### src/rtl/csr_access_unit_if.sv
// Request and CSR-bus signal bundle for csr_access_unit.
// The master side is the access unit; the slave side is the core plus the CSR responders.
interface csr_access_unit_if;
    logic        start;
    logic [2:0]  op;
    logic [11:0] address;
    logic [31:0] sourceData;
    logic [4:0]  sourceIndex;
    logic        busy;
    logic        done;
    logic        error;
    logic [31:0] resultData;
    logic        csrReadEnable;
    logic [11:0] csrReadAddress;
    logic [31:0] csrReadData;
    logic        csrRequestOutput;
    logic        csrWriteEnable;
    logic [11:0] csrWriteAddress;
    logic [31:0] csrWriteData;

    // start is a one-cycle strobe, taken only while busy is low.
    // The read and write enables are one-cycle strobes and need no acknowledge.
    // The responders answer the read in the same cycle: claim via csrRequestOutput, data via csrReadData.
    modport master (
        input  start, op, address, sourceData, sourceIndex, csrReadData, csrRequestOutput,
        output busy, done, error, resultData,
        output csrReadEnable, csrReadAddress, csrWriteEnable, csrWriteAddress, csrWriteData
    );

    modport slave (
        output start, op, address, sourceData, sourceIndex, csrReadData, csrRequestOutput,
        input  busy, done, error, resultData,
        input  csrReadEnable, csrReadAddress, csrWriteEnable, csrWriteAddress, csrWriteData
    );
endinterface

### src/rtl/csr_access_unit.sv
// Zicsr initiator: runs one CSRRW/RS/RC(I) as a read phase, an optional write phase,
// and a done or error pulse. It returns the old CSR value for rd.
module csr_access_unit #(
    parameter bit CHECK_READ_ONLY = 1'b1
) (
    input  logic                  clk,
    input  logic                  rst,
    csr_access_unit_if.master     bus,
    output logic [2:0]            state_dbg_o
);

    typedef enum logic [2:0] {
        S_IDLE  = 3'd0,
        S_READ  = 3'd1,
        S_WRITE = 3'd2,
        S_DONE  = 3'd3,
        S_ERROR = 3'd4
    } state_t;

    state_t      state_q, state_d;
    logic [2:0]  op_q, op_d;
    logic [31:0] src_q, src_d;
    logic        wneed_q, wneed_d;
    logic [11:0] rd_addr_q, rd_addr_d;
    logic [11:0] wr_addr_q, wr_addr_d;
    logic [31:0] wr_data_q, wr_data_d;
    logic [31:0] result_q, result_d;

    logic        op_legal;
    logic        ro_violation;
    logic [31:0] merged;

    // funct3 values x00 are not Zicsr operations
    assign op_legal     = (bus.op[1:0] != 2'b00);
    assign ro_violation = CHECK_READ_ONLY && wneed_q && (rd_addr_q[11:10] == 2'b11);

    always_comb begin
        merged = src_q;
        case (op_q[1:0])
            2'b01:   merged = src_q;
            2'b10:   merged = bus.csrReadData | src_q;
            2'b11:   merged = bus.csrReadData & ~src_q;
            default: merged = src_q;
        endcase
    end

    always_comb begin
        state_d   = state_q;
        op_d      = op_q;
        src_d     = src_q;
        wneed_d   = wneed_q;
        rd_addr_d = rd_addr_q;
        wr_addr_d = wr_addr_q;
        wr_data_d = wr_data_q;
        result_d  = result_q;
        case (state_q)
            S_IDLE: begin
                if (bus.start) begin
                    if (op_legal) begin
                        op_d      = bus.op;
                        src_d     = bus.op[2] ? {27'b0, bus.sourceIndex} : bus.sourceData;
                        wneed_d   = (bus.op[1:0] == 2'b01) || (bus.sourceIndex != 5'd0);
                        rd_addr_d = bus.address;
                        state_d   = S_READ;
                    end else begin
                        state_d = S_ERROR;
                    end
                end
            end
            S_READ: begin
                if (!bus.csrRequestOutput || ro_violation) begin
                    state_d = S_ERROR;
                end else begin
                    result_d = bus.csrReadData;
                    if (wneed_q) begin
                        wr_addr_d = rd_addr_q;
                        wr_data_d = merged;
                        state_d   = S_WRITE;
                    end else begin
                        state_d = S_DONE;
                    end
                end
            end
            S_WRITE: state_d = S_DONE;
            S_DONE:  state_d = S_IDLE;
            S_ERROR: state_d = S_IDLE;
            default: state_d = S_IDLE;
        endcase
    end

    always_ff @(posedge clk or posedge rst) begin
        if (rst) begin
            state_q   <= S_IDLE;
            op_q      <= 3'd0;
            src_q     <= 32'd0;
            wneed_q   <= 1'b0;
            rd_addr_q <= 12'd0;
            wr_addr_q <= 12'd0;
            wr_data_q <= 32'd0;
            result_q  <= 32'd0;
        end else begin
            state_q   <= state_d;
            op_q      <= op_d;
            src_q     <= src_d;
            wneed_q   <= wneed_d;
            rd_addr_q <= rd_addr_d;
            wr_addr_q <= wr_addr_d;
            wr_data_q <= wr_data_d;
            result_q  <= result_d;
        end
    end

    // Enables decode straight from state, so an async reset drops them at once
    assign bus.busy            = (state_q != S_IDLE);
    assign bus.done            = (state_q == S_DONE);
    assign bus.error           = (state_q == S_ERROR);
    assign bus.resultData      = result_q;
    assign bus.csrReadEnable   = (state_q == S_READ);
    assign bus.csrReadAddress  = rd_addr_q;
    assign bus.csrWriteEnable  = (state_q == S_WRITE);
    assign bus.csrWriteAddress = wr_addr_q;
    assign bus.csrWriteData    = wr_data_q;
    assign state_dbg_o         = state_q;

endmodule

### src/flat_wrapper.sv
// flat-port wrapper written by rule: the top's interface ports become plain ports
module csr_access_unit_flat 
#(
    parameter bit CHECK_READ_ONLY = 1'b1
)
  (clk, rst, state_dbg_o, bus_start, bus_op, bus_address, bus_sourceData, bus_sourceIndex, bus_csrReadData, bus_csrRequestOutput, bus_busy, bus_done, bus_error, bus_resultData, bus_csrReadEnable, bus_csrReadAddress, bus_csrWriteEnable, bus_csrWriteAddress, bus_csrWriteData);
  csr_access_unit_if bus_i ();
  input  logic clk;
  input  logic rst;
  output logic [2:0] state_dbg_o;
  input wire logic [$bits(bus_i.start)-1:0] bus_start;
  input wire logic [$bits(bus_i.op)-1:0] bus_op;
  input wire logic [$bits(bus_i.address)-1:0] bus_address;
  input wire logic [$bits(bus_i.sourceData)-1:0] bus_sourceData;
  input wire logic [$bits(bus_i.sourceIndex)-1:0] bus_sourceIndex;
  input wire logic [$bits(bus_i.csrReadData)-1:0] bus_csrReadData;
  input wire logic [$bits(bus_i.csrRequestOutput)-1:0] bus_csrRequestOutput;
  output wire logic [$bits(bus_i.busy)-1:0] bus_busy;
  output wire logic [$bits(bus_i.done)-1:0] bus_done;
  output wire logic [$bits(bus_i.error)-1:0] bus_error;
  output wire logic [$bits(bus_i.resultData)-1:0] bus_resultData;
  output wire logic [$bits(bus_i.csrReadEnable)-1:0] bus_csrReadEnable;
  output wire logic [$bits(bus_i.csrReadAddress)-1:0] bus_csrReadAddress;
  output wire logic [$bits(bus_i.csrWriteEnable)-1:0] bus_csrWriteEnable;
  output wire logic [$bits(bus_i.csrWriteAddress)-1:0] bus_csrWriteAddress;
  output wire logic [$bits(bus_i.csrWriteData)-1:0] bus_csrWriteData;
  assign bus_i.start = bus_start;
  assign bus_i.op = bus_op;
  assign bus_i.address = bus_address;
  assign bus_i.sourceData = bus_sourceData;
  assign bus_i.sourceIndex = bus_sourceIndex;
  assign bus_i.csrReadData = bus_csrReadData;
  assign bus_i.csrRequestOutput = bus_csrRequestOutput;
  assign bus_busy = bus_i.busy;
  assign bus_done = bus_i.done;
  assign bus_error = bus_i.error;
  assign bus_resultData = bus_i.resultData;
  assign bus_csrReadEnable = bus_i.csrReadEnable;
  assign bus_csrReadAddress = bus_i.csrReadAddress;
  assign bus_csrWriteEnable = bus_i.csrWriteEnable;
  assign bus_csrWriteAddress = bus_i.csrWriteAddress;
  assign bus_csrWriteData = bus_i.csrWriteData;
  csr_access_unit #(.CHECK_READ_ONLY(CHECK_READ_ONLY)) u_core (.clk(clk), .rst(rst), .bus(bus_i), .state_dbg_o(state_dbg_o));
endmodule
### config.mk
export PLATFORM = asap7
export DESIGN_NAME = csr_access_unit_flat
export DESIGN_NICKNAME = d
export VERILOG_FILES = /design/src/rtl/csr_access_unit_if.sv /design/src/rtl/csr_access_unit.sv /design/src/flat_wrapper.sv
export SDC_FILE = /design/constraint.sdc
export NUM_CORES = 1
export LEC_CHECK = 0
export ABC_AREA = 1
export BUFFER_PORTS_ARGS = -buffer_cell BUFx2_ASAP7_75t_R
export CAP_MARGIN = 20
export CELL_PAD_IN_SITES_DETAIL_PLACEMENT = 0
export CELL_PAD_IN_SITES_GLOBAL_PLACEMENT = 2
export CORE_ASPECT_RATIO = 0.75
export CORE_MARGIN = 1
export CORE_UTILIZATION = 36
export CORNER = BC
export CTS_BUF_LIST = BUFx8_ASAP7_75t_R BUFx16f_ASAP7_75t_R
export CTS_CLUSTER_SIZE = 20
export DETAILED_ROUTE_END_ITERATION = 8
export PLACE_DENSITY = 0.86
export SYNTH_ARGS = -nofsm -noshare
export SYNTH_HDL_FRONTEND = slang
export SYNTH_SLANG_ARGS = --single-unit
### constraint.sdc
# times in ps, capacitances in fF
create_clock -name clk -period 385 [get_ports clk]
set_input_delay 57.75 -clock clk [delete_from_list [all_inputs] [get_ports clk]]
set_output_delay 57.75 -clock clk [all_outputs]
set_load 5 [all_outputs]
Word-level counts from Yosys, hierarchy flattened

Cells that the tools add are included.

Logic and storage cells: 39
Register bits after elaboration: 126
Input bits: 88
Output and inout port bits: 96

Bitwise gates (word level): 4
Equality and inequality tests: 9
Reduce and logical (&&, ||, !) cells: 11
Mux-type cells: 7

Operators by type and width:

| cell                                           | count |
|---|---|
| case mux 32 bit (2 select lines)               | 1 |
| bitwise AND 32 bit                             | 1 |
| 2-to-1 mux 32 bit                              | 1 |
| NOT 32 bit                                     | 1 |
| bitwise OR 32 bit                              | 1 |
| 2-to-1 mux 3 bit                               | 3 |
| case mux 3 bit (3 select lines)                | 1 |
| == test 2 bit (second input constant)          | 3 |
| == test 3 x 2 -> 1 bit (second input constant) | 2 |
| AND reduction 3 bit                            | 2 |
| nonzero test 5 bit                             | 1 |
| == test 3 x 1 -> 1 bit (second input constant) | 1 |
| == test 3 bit (second input constant)          | 1 |
| zero test 3 bit                                | 1 |
| nonzero test 3 bit                             | 1 |
| == test 2 x 1 -> 1 bit (second input constant) | 1 |
| logical OR 1 bit                               | 2 |
| != test 2 bit (second input constant)          | 1 |
| AND reduction 2 bit                            | 1 |
| nonzero test 2 bit                             | 1 |
| logical AND 1 bit                              | 1 |
| zero test 1 bit                                | 1 |
| 2-to-1 mux 1 bit                               | 1 |
| NOT 1 bit                                      | 1 |

Logic depth before layout (Yosys ltp)

Gate-level depths: netlist (run 1).

Word-level depth: 5
Mapped depth: 7
Mapped depth without buffers: 5

Worst setup path before layout (run 1)

Ideal clock, no wire load.

Path type: register to register
Start point: reg u_core.state_q[2], in the netlist u_core.state_dbg_o[2]
End point: reg u_core.result_q[10], in the netlist u_core.bus.resultData[10]
Arrival: 172.9 ps
Cell stages (with the launch flop): 7
Buffers on the path: 1
Period minus slack after synthesis: 188.1 ps
Slack: 196.9 ps
Required time: 369.8 ps
Setup time: 15.2 ps
Path through: DFFASRHQNx1 -> INVx2 -> NOR3x2 -> NAND2x2 -> BUFx3 -> NOR2x1 -> AOI21x1

Longest elaborated chain between the ends: 2

Ends and longest elaborated chain:

| what                          | line                   | source |
|---|---|---|
| start: declaration            | csr_access_unit.sv:20  | `state_t state_q, state_d;` |
| start signal: assignment      | csr_access_unit.sv:102 | `state_q <= state_d;` |
| == test 3 x 1 -> 1 bit        | -                      |  |
| named net bus_csrReadEnable   | flat_wrapper.sv:22     | `output wire logic [$bits(bus_i.csrReadEnable)-1:0] bus_csrReadEnable;` |
| AND reduction 2 bit (no line) | -                      |  |
| end signal: assignment        | csr_access_unit.sv:109 | `result_q <= result_d;` |
| end: declaration              | csr_access_unit.sv:27  | `logic [31:0] result_q, result_d;` |

The timed path passes the listed nets, and every way through them passes these cells.
A chain may end at the register's enable or synchronous reset.

Final worst setup path (run 1)

Start point: reg u_core.state_q[2], in the netlist u_core.state_dbg_o[2]
End point: reg u_core.result_q[9], in the netlist u_core.bus.resultData[9]

Longest elaborated chain between the ends: 2

Ends and longest elaborated chain:

| what                          | line                  | source |
|---|---|---|
| == test 3 x 1 -> 1 bit        | csr_access_unit.sv:56 | `case (state_q)` |
| AND reduction 2 bit (no line) | -                     |  |

Every way passes these cells.

==> metrics.cfg, run 1 <==
[worst_setup_path]
path_class=flip-flop to flip-flop
crit_required_ps=427
cp-start-kind=flip-flop
critPathSlowestCell=NAND2x2
cp-end-kind=flip-flop
path_cells=INVx2 -> NOR3x2 -> NAND2x2 -> BUFx6f -> NOR2x1 -> AOI21x1
ff2ff_setup_slack_ps=127
crit_fanout=35
cp.arrival_ps=299
slowest_delay_ps=73

[clock_network]
numCtsBuffers=17
cts_sinks=126
post-cts-setup-buffers=0
cts_tree=done
cts_buffer_depth=2
htree_levels=4
path_clk_slew_ps=10
cts_hold_buffers=0
clk_latency_ps=59
cts_root_buf=BUFx8
cts_resized=0

[global_route]
grt_max_degree=71
grt_usage=0.08272
grt_pass1_vias=6820
overflow=0
grt_pass1_wl_mm=3.610

[drt]
top_layer_used=M5
wl_per_cell_um=2.029
via_count=7246
firstDrtPassIters=4
finalWirelength_mm=2.315
drc_errors=0
routed-wl-m3_mm=1.024
viasPerCell=6.351
dr_wl_m4_um=244
wirelength_m2_um=952
antenna_left=0
drt-initial-drc-count=101

[floorplan]
start_util=0.3653
boundaryPins=184
rows=53
die-area_um2=350.6
die_h_um=16.47
coreArea_um2=275.1
die_width_um=21.29

[synthesis]
netlist_instances=723
yosys_warnings=1
avgSynthCellArea_um2=0.1390
yosys_register_bits=126
yosysSeqAreaShare=0.4753
syn_area_um2=100.5
ys_types=24

[placed_design]
gp_congestion=0.5206
hpwl_mm=1.621
port-buffer-count=183

[timing]
hold_violations=0
max_freq_mhz=3879
rsz0062_at_grt=no
min_period_ps=257.8
drv_slew=0
setup_viol=0
tightest_slew_ps=231.9
hold_ws_ps=8.136
tns_ps=0
slew_headroom=0.2753
period_share=0.6696
fin_skew_ps=4.526

[status]
status=finished, final reports clean

[run]
maxCapViolations=0

[pwr]
power_density_nw_per_um2=24610
leakage_nw=60.92
vdd.ir_drop.worst_v=0.004973

[finish]
syn2layout_area_growth_pct=26.81
n_antenna_cell=0
drive_above_1_share=0.2618
fin_nets=1110

[worst_hold_path]
hold_path.class=primary input to async pin

## Yosys cell counts (all sizes together)
cell type / instances / area share
AND2: 34 / 0.030
AND3: 34 / 0.030
AO21: 7 / 0.0061
AOI21: 65 / 0.075
AOI211: 1 / 0.0017
BUF: 44 / 0.036
DFFASRHQN: 126 / 0.48
INV: 134 / 0.059
NAND2: 100 / 0.088
NAND3: 2 / 0.0045
NOR2: 34 / 0.030
NOR3: 2 / 0.0045
OAI21: 137 / 0.16
OR2: 2 / 0.0017
TIEHI: 1 / 0.00044
## through the flow
step           setup slack [ps]  cell area [µm²]  power [mW]    util  cells
3_3_place_gp              127.6            120.6       2.473  0.4384   1108
5_1_grt                   116.8            127.4       3.251  0.4632   1141
3_5_place_dp              125.6            120.6       2.485  0.4384   1108
6_report                  127.2            127.4       3.136  0.4632   1141
2_1_floorplan             93.07            106.0       2.178       -    848
4_1_cts                   130.3            127.1       3.161  0.4621   1140
## state kept, by name, indices dropped and copies added, names as in the netlist
register                    cells
u_core.wneed_q                  1
u_core.bus.csrWriteAddress     12
u_core.src_q                   32
u_core.op_q                     2
u_core.state_dbg_o              3
u_core.bus.csrReadAddress      12
u_core.bus.csrWriteData        32
u_core.bus.resultData          32
## per-layer routing
metal  vias up  GRT usage
M5           0    0.02413
M6           0          0
M7           -          0
M4         120    0.03893
M2        4013     0.1936
M3         393     0.1517
M1        2720          -
## kinds of logic (layout without fill, tap and decap cells)
group	after synthesis	in the layout	share of synthesized area
compound gates	210	210	0.2423
buf+inv	178	365	0.09475
flops	126	126	0.4753
simple gates	208	208	0.1872
other cells	1	126	0.0004353
## cells in the final DEF (no fill, tap or decap)
master	count
OAI21x1	137
AOI211x1	1
BUFx16f	17
NOR2x2	1
INVx3	4
INVx2	6
INVx1	135
BUFx8	4
INVx4	1
TIEHIx1	126
AND2x2	34
DFFASRHQNx1	126
AOI21x1	65
OR2x2	2
AND3x1	34
NAND2x2	2
BUFx3	9
NAND3x2	1
NOR3x2	1
BUFx6f	6
NAND2x1	98
BUFx2	183
AO21x1	7
NOR2x1	33
NOR3x1	1
NAND3x1	1
## layout make-up
class | instances | area, µm²
sequential | 126 | 47.76
clock buffer | 20 | 5.832
multi-input combinational | 418 | 43.27
tie | 126 | 5.511
fill | 1491 | 147.7
clock inverter | 12 | 0.6707
inverter | 134 | 5.963
tap | 106 | 3.091
timing repair buffer | 199 | 15.32
## final timing paths
check | cells past startpoint | start | end
worst min-delay path | 2 | rst | u_core.bus.resultData[14]
worst max-delay path | 6 | u_core.state_dbg_o[2] | u_core.bus.resultData[9]
worst max register to register | 6 | u_core.state_dbg_o[2] | u_core.bus.resultData[9]
max in group asynchronous | 3 | rst | u_core.state_dbg_o[0]
min in group clk | 3 | bus_address[11] | u_core.bus.csrReadAddress[11]
worst min register to register | 1 | u_core.bus.csrReadAddress[2] | u_core.bus.csrWriteAddress[2]
## worst max-delay path, delay by kind of cell (launching register included)
family / cells / cell delay, ps
AOI/OAI and AO/OA: 1 / 11
buffers and inverters: 2 / 51
DFF: 1 / 50
and+or+nand+nor: 3 / 108
## power breakdown
| part | total [mW] | switching, mW | internal, mW | leakage (nW) |
|---|---|---|---|---|
| logic | 1.53 | 1.04 | 0.485 | 40.4 |
| clock network | 0.674 | 0.235 | 0.439 | 6.19 |
| registers | 0.932 | 0.133 | 0.800 | 14.3 |
Power figures use the tool's default switching activity.
==> run 2, diff against run 1 <==
==> constraint.sdc (replaced) <==
# times in ps, capacitances in fF
create_clock -name clk -period 240 [get_ports clk]
set_input_delay 36 -clock clk [delete_from_list [all_inputs] [get_ports clk]]
set_output_delay 36 -clock clk [all_outputs]
set_load 5 [all_outputs]
==> metrics.cfg, run 2 (synthesis results as in run 1) <==
[worst_setup_path]
cp-start-kind=flip-flop
cp.arrival_ps=182  ; -117 ps
crit_fanout=5  ; -86%
reg2reg_depth=6  ; unchanged
cp-end-kind=output pin
path_class=flip-flop to output pin
crit_required_ps=204  ; -223 ps
ff2ff_setup_slack_ps=24  ; -104 ps

[pwr]
p_sw_mw=2.294  ; +63%
leakage_nw=65.93  ; +8.2%
vdd.ir_drop.worst_v=0.01086  ; +120%
p_comb_frac=0.489  ; about the same
internal-power_mw=2.828  ; +64%
clkPwrFrac=0.220  ; +0.005
seqPwrFrac=0.291  ; -0.006
total_power_mw=5.122  ; +63%
switching_share=0.4479  ; -0.002311
power_density_nw_per_um2=38300  ; +56%

[floorplan]
coreArea_um2=275.1  ; unchanged
die_h_um=16.47  ; unchanged
die-area_um2=350.6  ; unchanged
start_util=0.3653  ; unchanged
boundaryPins=184  ; unchanged
die_width_um=21.29  ; unchanged
rows=53  ; unchanged

[timing]
tns_ps=0  ; unchanged
post-route-worst-setup-slack_ps=21.54  ; -105.7 ps
hold_ws_ps=-0.7010  ; -8.837 ps
setup_viol=0  ; unchanged
min_period_ps=218.5
period_share=0.9102
hold_violations=1  ; +1
tightest_slew_ps=160.6  ; -71.35 ps
fin_skew_ps=4.856  ; +0.3298 ps
drv_slew=0  ; unchanged
slew_headroom=0.4982  ; +0.2230
rsz0062_at_grt=no
max_freq_mhz=4578

[clock_network]
clk_latency_ps=59  ; about the same
cts_tree=done
cts_sinks=126  ; unchanged
cts_buffer_depth=2  ; unchanged
htree_levels=4  ; unchanged
cts_root_buf=BUFx8
path_clk_slew_ps=11  ; about the same
numCtsBuffers=17  ; unchanged
cts_resized=0  ; unchanged

[global_route]
overflow=0  ; unchanged
grt_pass1_vias=7167  ; +5.1%
grt_max_degree=49  ; -31%
grt_pass1_wl_mm=3.775  ; +4.6%
grt_usage=0.08625  ; +0.003523

[drt]
finalWirelength_mm=2.384  ; +3.0%
wl_per_cell_um=1.962  ; -3.3%
drt-initial-drc-count=98  ; -3.0%
firstDrtPassIters=3  ; -1
viasPerCell=6.196  ; -2.4%
dr_wl_m4_um=193  ; -21%
via_count=7528  ; +3.9%
drc_errors=0  ; unchanged
routed-wl-m3_mm=1.095  ; +6.9%
wirelength_m2_um=991  ; +4.1%
antenna_left=0  ; unchanged

[run]
maxCapViolations=0  ; unchanged

[worst_hold_path]
hold_path.class=primary input to async pin

[finish]
n_antenna_cell=0  ; unchanged
regArea_um2=47.76  ; unchanged
final_util=0.4861  ; +0.02284
fin_nets=1184  ; +6.7%
multi_input_area_um2=43.27  ; unchanged
drive_above_1_share=0.3147  ; +0.05286
final_common_cell=BUFx2
syn2layout_area_growth_pct=33.07
fillers=1518  ; +1.8%
layout_common_cells=249 x BUFx2, 137 x OAI21x1, 131 x INVx1, 126 x DFFASRHQNx1, 126 x TIEHIx1

[placed_design]
gp_congestion=0.5522  ; +6.1%
pre_cts_slack_ps=44.28  ; -81.29 ps
hpwl_mm=1.705  ; +5.2%
port-buffer-count=183  ; unchanged

[status]
violations=hold timing
status=finished with violations

[run 2: cell count changes in the layout (fill, tap and decap cells not counted), moves of 2 or more]
| cell | change |
|---|---|
| BUFx3 | +2 |
| INVx2 | -2 |
| BUFx6f | +6 |
| INVx4 | +4 |
| BUFx2 | +66 |
| INVx1 | -4 |
[run 2: cell type report]
class                           count  share of cell area
Timing Repair Buffer              273              0.1593
Multi-Input combinational cell    418              0.3236
Tie cell                          126             0.04122
Clock inverter                     11            0.005997
Clock buffer                       21             0.04492
Sequential cell                   126              0.3572
Inverter                          134             0.04460
Tap cell                          106             0.02312
[run 2: power by group through the flow]
stage                     combinational, mW  sequential, mW  clock [mW]
after floorplan                        2.00            1.49           0
after global routing                   2.63            1.51        1.17
after global placement                 2.49            1.51           0
after detailed placement               2.51            1.51           0
after CTS                              2.53            1.50        1.14
final                                  2.50            1.49        1.13
[run 2: worst paths after layout]
path | from | endpoint
worst max register to register | u_core.state_dbg_o[2] | u_core.bus.resultData[28]
min in group clk | bus_csrReadData[4] | u_core.bus.resultData[4]
worst min-delay path | rst | u_core.bus.resultData[10]
worst min register to register | u_core.bus.csrReadAddress[2] | u_core.bus.csrWriteAddress[2]
worst max-delay path | u_core.state_dbg_o[0] | bus_busy
max in group asynchronous | rst | u_core.bus.resultData[23]
[run 2: timing repair]
item                                   CTS  global route
endpoints found under the hold margin   78             4
hold buffers                            62             4
setup buffers                            0             0
[run 2: metal layers]
layer,global-route usage,vias up,part of all wire
M7,0,-,0
M5,0.02638,0,0.044
M1,-,2868,-
M3,0.1627,359,0.46
M4,0.03185,116,0.081
M2,0.2040,4185,0.42
M6,0,0,0
[run 2: worst max-delay path: stages, from the launching register on]
cell,delay (ps)
DFFASRHQNx1,57
AND3x1,32
INVx1,12
BUFx2,22
[run 2: stage by stage]
stage,hold WS [ps],std cells,instance area [µm²]
after floorplan,36.96,848,106.0
after global placement,37.41,1117,122.1
after detailed placement,37.65,1117,122.1
after CTS,0.05938,1211,133.4
after global routing,0.1215,1215,133.7
final,-0.7010,1215,133.7
==> run 3, diff against run 2 <==
==> config.mk (replaced) <==
export PLATFORM = asap7
export DESIGN_NAME = csr_access_unit_flat
export DESIGN_NICKNAME = d
export VERILOG_FILES = /design/src/rtl/csr_access_unit_if.sv /design/src/rtl/csr_access_unit.sv /design/src/flat_wrapper.sv
export SDC_FILE = /design/constraint.sdc
export NUM_CORES = 1
export LEC_CHECK = 0
export BUFFER_PORTS_ARGS = -buffer_cell BUFx2_ASAP7_75t_R
export CAP_MARGIN = 20
export CELL_PAD_IN_SITES_DETAIL_PLACEMENT = 0
export CELL_PAD_IN_SITES_GLOBAL_PLACEMENT = 2
export CORE_ASPECT_RATIO = 0.75
export CORE_UTILIZATION = 35
export CORNER = BC
export CTS_CLUSTER_SIZE = 20
export DETAILED_ROUTE_END_ITERATION = 8
export PLACE_DENSITY = 0.85
export SYNTH_ARGS = -nofsm -noshare
export SYNTH_HDL_FRONTEND = slang
export SYNTH_SLANG_ARGS = --single-unit
==> metrics.cfg, run 3 <==
[synthesis]
syn_area_um2=89.92  ; -11%
netlist_instances=644  ; -11%
yosys_warnings=1  ; unchanged
ys_types=27  ; +13%
synth_comb_area_leader=compound AO/OA/AOI/OAI gates
synthAdderAreaFrac=0  ; unchanged
yosys_register_bits=126  ; unchanged
yosysSeqAreaShare=0.5312  ; +0.05588
synth_area_leaders=DFFASRHQNx1 53%, AO21x1 7.9%, OA21x2 6.8%, INVx1 6.5%, NAND2x1 3.9%
yosysTopAreaCellShare=0.5312  ; +0.05588
synth-compound-area-share=0.1923  ; -0.05000
yosys.area_share.simple=0.1615  ; -0.02567
avgSynthCellArea_um2=0.1396  ; +0.46%
synth_most_common_cell=INVx1
synth-main-ff-cell=DFFASRHQNx1
async_flop_share=1.000  ; unchanged
synth_xor_area_frac=0  ; unchanged
synth_common_cells=133 x INVx1, 126 x DFFASRHQNx1, 81 x AO21x1, 60 x OA21x2, 40 x NAND2x1
yosys.area.top_type=DFFASRHQNx1

[clock_network]
cts_tree=done
path_clk_slew_ps=12  ; about the same
clk_latency_ps=62  ; +3 ps
cts_buffer_depth=2  ; unchanged
cts_sinks=126  ; unchanged
htree_levels=4  ; unchanged
numCtsBuffers=17  ; unchanged
cts_root_buf=BUFx4

[global_route]
grt_max_degree=46  ; -6.1%
grt_usage=0.08654  ; +0.0002914
grt_pass1_vias=6745  ; -5.9%
overflow=0  ; unchanged
grt_pass1_wl_mm=3.471  ; -8.1%

[finish]
final_common_cell=BUFx2
fillers=1400  ; -7.8%
n_antenna_cell=0  ; unchanged
stdcell_area_um2=122.7  ; -8.2%
drive_above_1_share=0.4262  ; +0.1115
syn2layout_area_growth_pct=36.47
fin_nets=1145  ; -3.3%
layout_common_cells=286 x BUFx2, 132 x INVx1, 126 x DFFASRHQNx1, 126 x TIEHIx1, 81 x AO21x1

[floorplan]
rows=51  ; -3.8%
coreArea_um2=254.3  ; -7.6%
die-area_um2=325.7  ; -7.1%
start_util=0.3536  ; -0.01170
boundaryPins=184  ; unchanged
die_h_um=15.88  ; -3.6%
die_width_um=20.51  ; -3.7%

[drt]
wl_per_cell_um=1.974  ; +0.62%
via_count=7313  ; -2.9%
finalWirelength_mm=2.314  ; -2.9%
antenna_left=0  ; unchanged
firstDrtPassIters=3  ; unchanged
drc_errors=0  ; unchanged
drt-initial-drc-count=161  ; +64%
viasPerCell=6.240  ; +0.71%

[worst_setup_path]
cp.arrival_ps=195  ; +13 ps
critPathSlowestCell=DFFASRHQNx1
r2r_end=u_core.bus.resultData[11]
ff2ff_setup_slack_ps=26  ; +2 ps
cp-end-kind=output pin
crit_fanout=23  ; +18
r2r-start=u_core.state_dbg_o[1]
cp.depth=4  ; +1
reg2reg_depth=6  ; unchanged
crit_buf_inv=3  ; +1
path_cells=INVx3 -> AND3x2 -> BUFx12f -> BUFx3
slowest_delay_ps=49  ; -8 ps
crit_family=buffers and inverters
crit_required_ps=204  ; about the same
path_class=flip-flop to output pin
cp-start-kind=flip-flop

[timing]
tightest_slew_ps=164.5  ; +3.921 ps
fin_skew_ps=3.687  ; -1.169 ps
slew_headroom=0.4860  ; -0.01225
max_freq_mhz=4326  ; -5.5%
tns_ps=0  ; unchanged
drv_slew=0  ; unchanged
hold_violations=0  ; -1
min_period_ps=231.2  ; +12.71 ps
rsz0062_at_grt=no
setup_viol=0  ; unchanged
period_share=0.9632  ; +0.05294

[run]
maxCapViolations=0  ; unchanged

[worst_hold_path]
worstHoldStart=bus_csrReadData[11]
hold-path-endpoint=u_core.bus.resultData[11]
hold_path.class=primary input to flip-flop
holdPathStages=3

[pwr]
power_density_nw_per_um2=38490  ; +0.49%
leakage_nw=60.85  ; -7.7%
vdd.ir_drop.worst_v=0.008753  ; -19%

[status]
status=finished, final reports clean

[placed_design]
gp_congestion=0.5545  ; +0.42%
hpwl_mm=1.606  ; -5.8%
port-buffer-count=183  ; unchanged
placedInstanceArea_um2=109.9  ; -10%

[run 3: through the flow]
stage	hold slack (ps)	power [mW]	std cells	util	setup WS (ps)
floorplan	40.55	3.388	769	-	46.87
global placement	41.86	3.840	1034	0.4321	32.23
detailed placement	42.08	3.848	1034	0.4321	29.93
CTS	0.008098	4.732	1152	0.4763	2.167
global route	0.1692	4.882	1172	0.4825	1.441
finish	2.367	4.723	1172	0.4825	8.834
[run 3: routing by layer]
| metal | vias up | global-route usage | wire length [µm] | part of all wire |
|---|---|---|---|---|
| M4 | 102 | 0.03620 | 250 | 0.11 |
| M3 | 420 | 0.1601 | 1016 | 0.44 |
| M5 | 0 | 0.02525 | 93 | 0.040 |
| M1 | 2786 | - | - | - |
| M2 | 4005 | 0.2053 | 954 | 0.41 |
| M7 | - | 0 | 0 | 0 |
| M6 | 0 | 0 | 0 | 0 |
[run 3: what timing repair did]
| item | in CTS | in global routing |
|---|---|---|
| hold buffers | 83 | 20 |
| hold endpoints to repair | 83 | 21 |
| setup buffers | 3 | 0 |
| pin swaps | 0 | 0 |
| gates resized for setup | 4 | 2 |
| setup endpoints to repair | 1 | 1 |
[run 3: worst max path at each step]
stage                                      endpoint                  start  slack (ps)
after global placement    u_core.bus.resultData[11]  u_core.state_dbg_o[1]          32
final                             bus_csrReadEnable  u_core.state_dbg_o[0]           9
after detailed placement  u_core.bus.resultData[11]  u_core.state_dbg_o[1]          30
after floorplan            u_core.bus.resultData[6]  u_core.state_dbg_o[2]          47
after global routing              bus_csrReadEnable  u_core.state_dbg_o[0]           1
after CTS                         bus_csrReadEnable  u_core.state_dbg_o[0]           2
[run 3: tightest hold or removal path, stage by stage]
cell and delay (ps):
BUFx2 11, BUFx2 13, OA21x2 16
[run 3: cells by family after synthesis]
| kind of cell | Yosys count |
|---|---|
| AOI/OAI and AO/OA | 179 |
| buffers and inverters | 180 |
| DFF | 126 |
| other | 1 |
| and+or+nand+nor | 158 |
[run 3: where the power goes]
part           total (mW)  internal [mW]  switching [mW]
Combinational        2.41           1.05            1.37
Clock               0.830          0.465           0.365
Sequential           1.48           1.29           0.186
Total                4.72           2.81            1.92
[run 3: final cells by class]
type,count,area (µm²),area share
Clock buffer,20,3.791,0.03089
Clock inverter,12,1.050,0.008555
Inverter,135,5.992,0.04884
Multi-Input combinational cell,337,31.84,0.2595
Sequential cell,126,47.76,0.3893
Tap cell,102,2.974,0.02424
Tie cell,126,5.511,0.04491
Timing Repair Buffer,314,23.78,0.1938
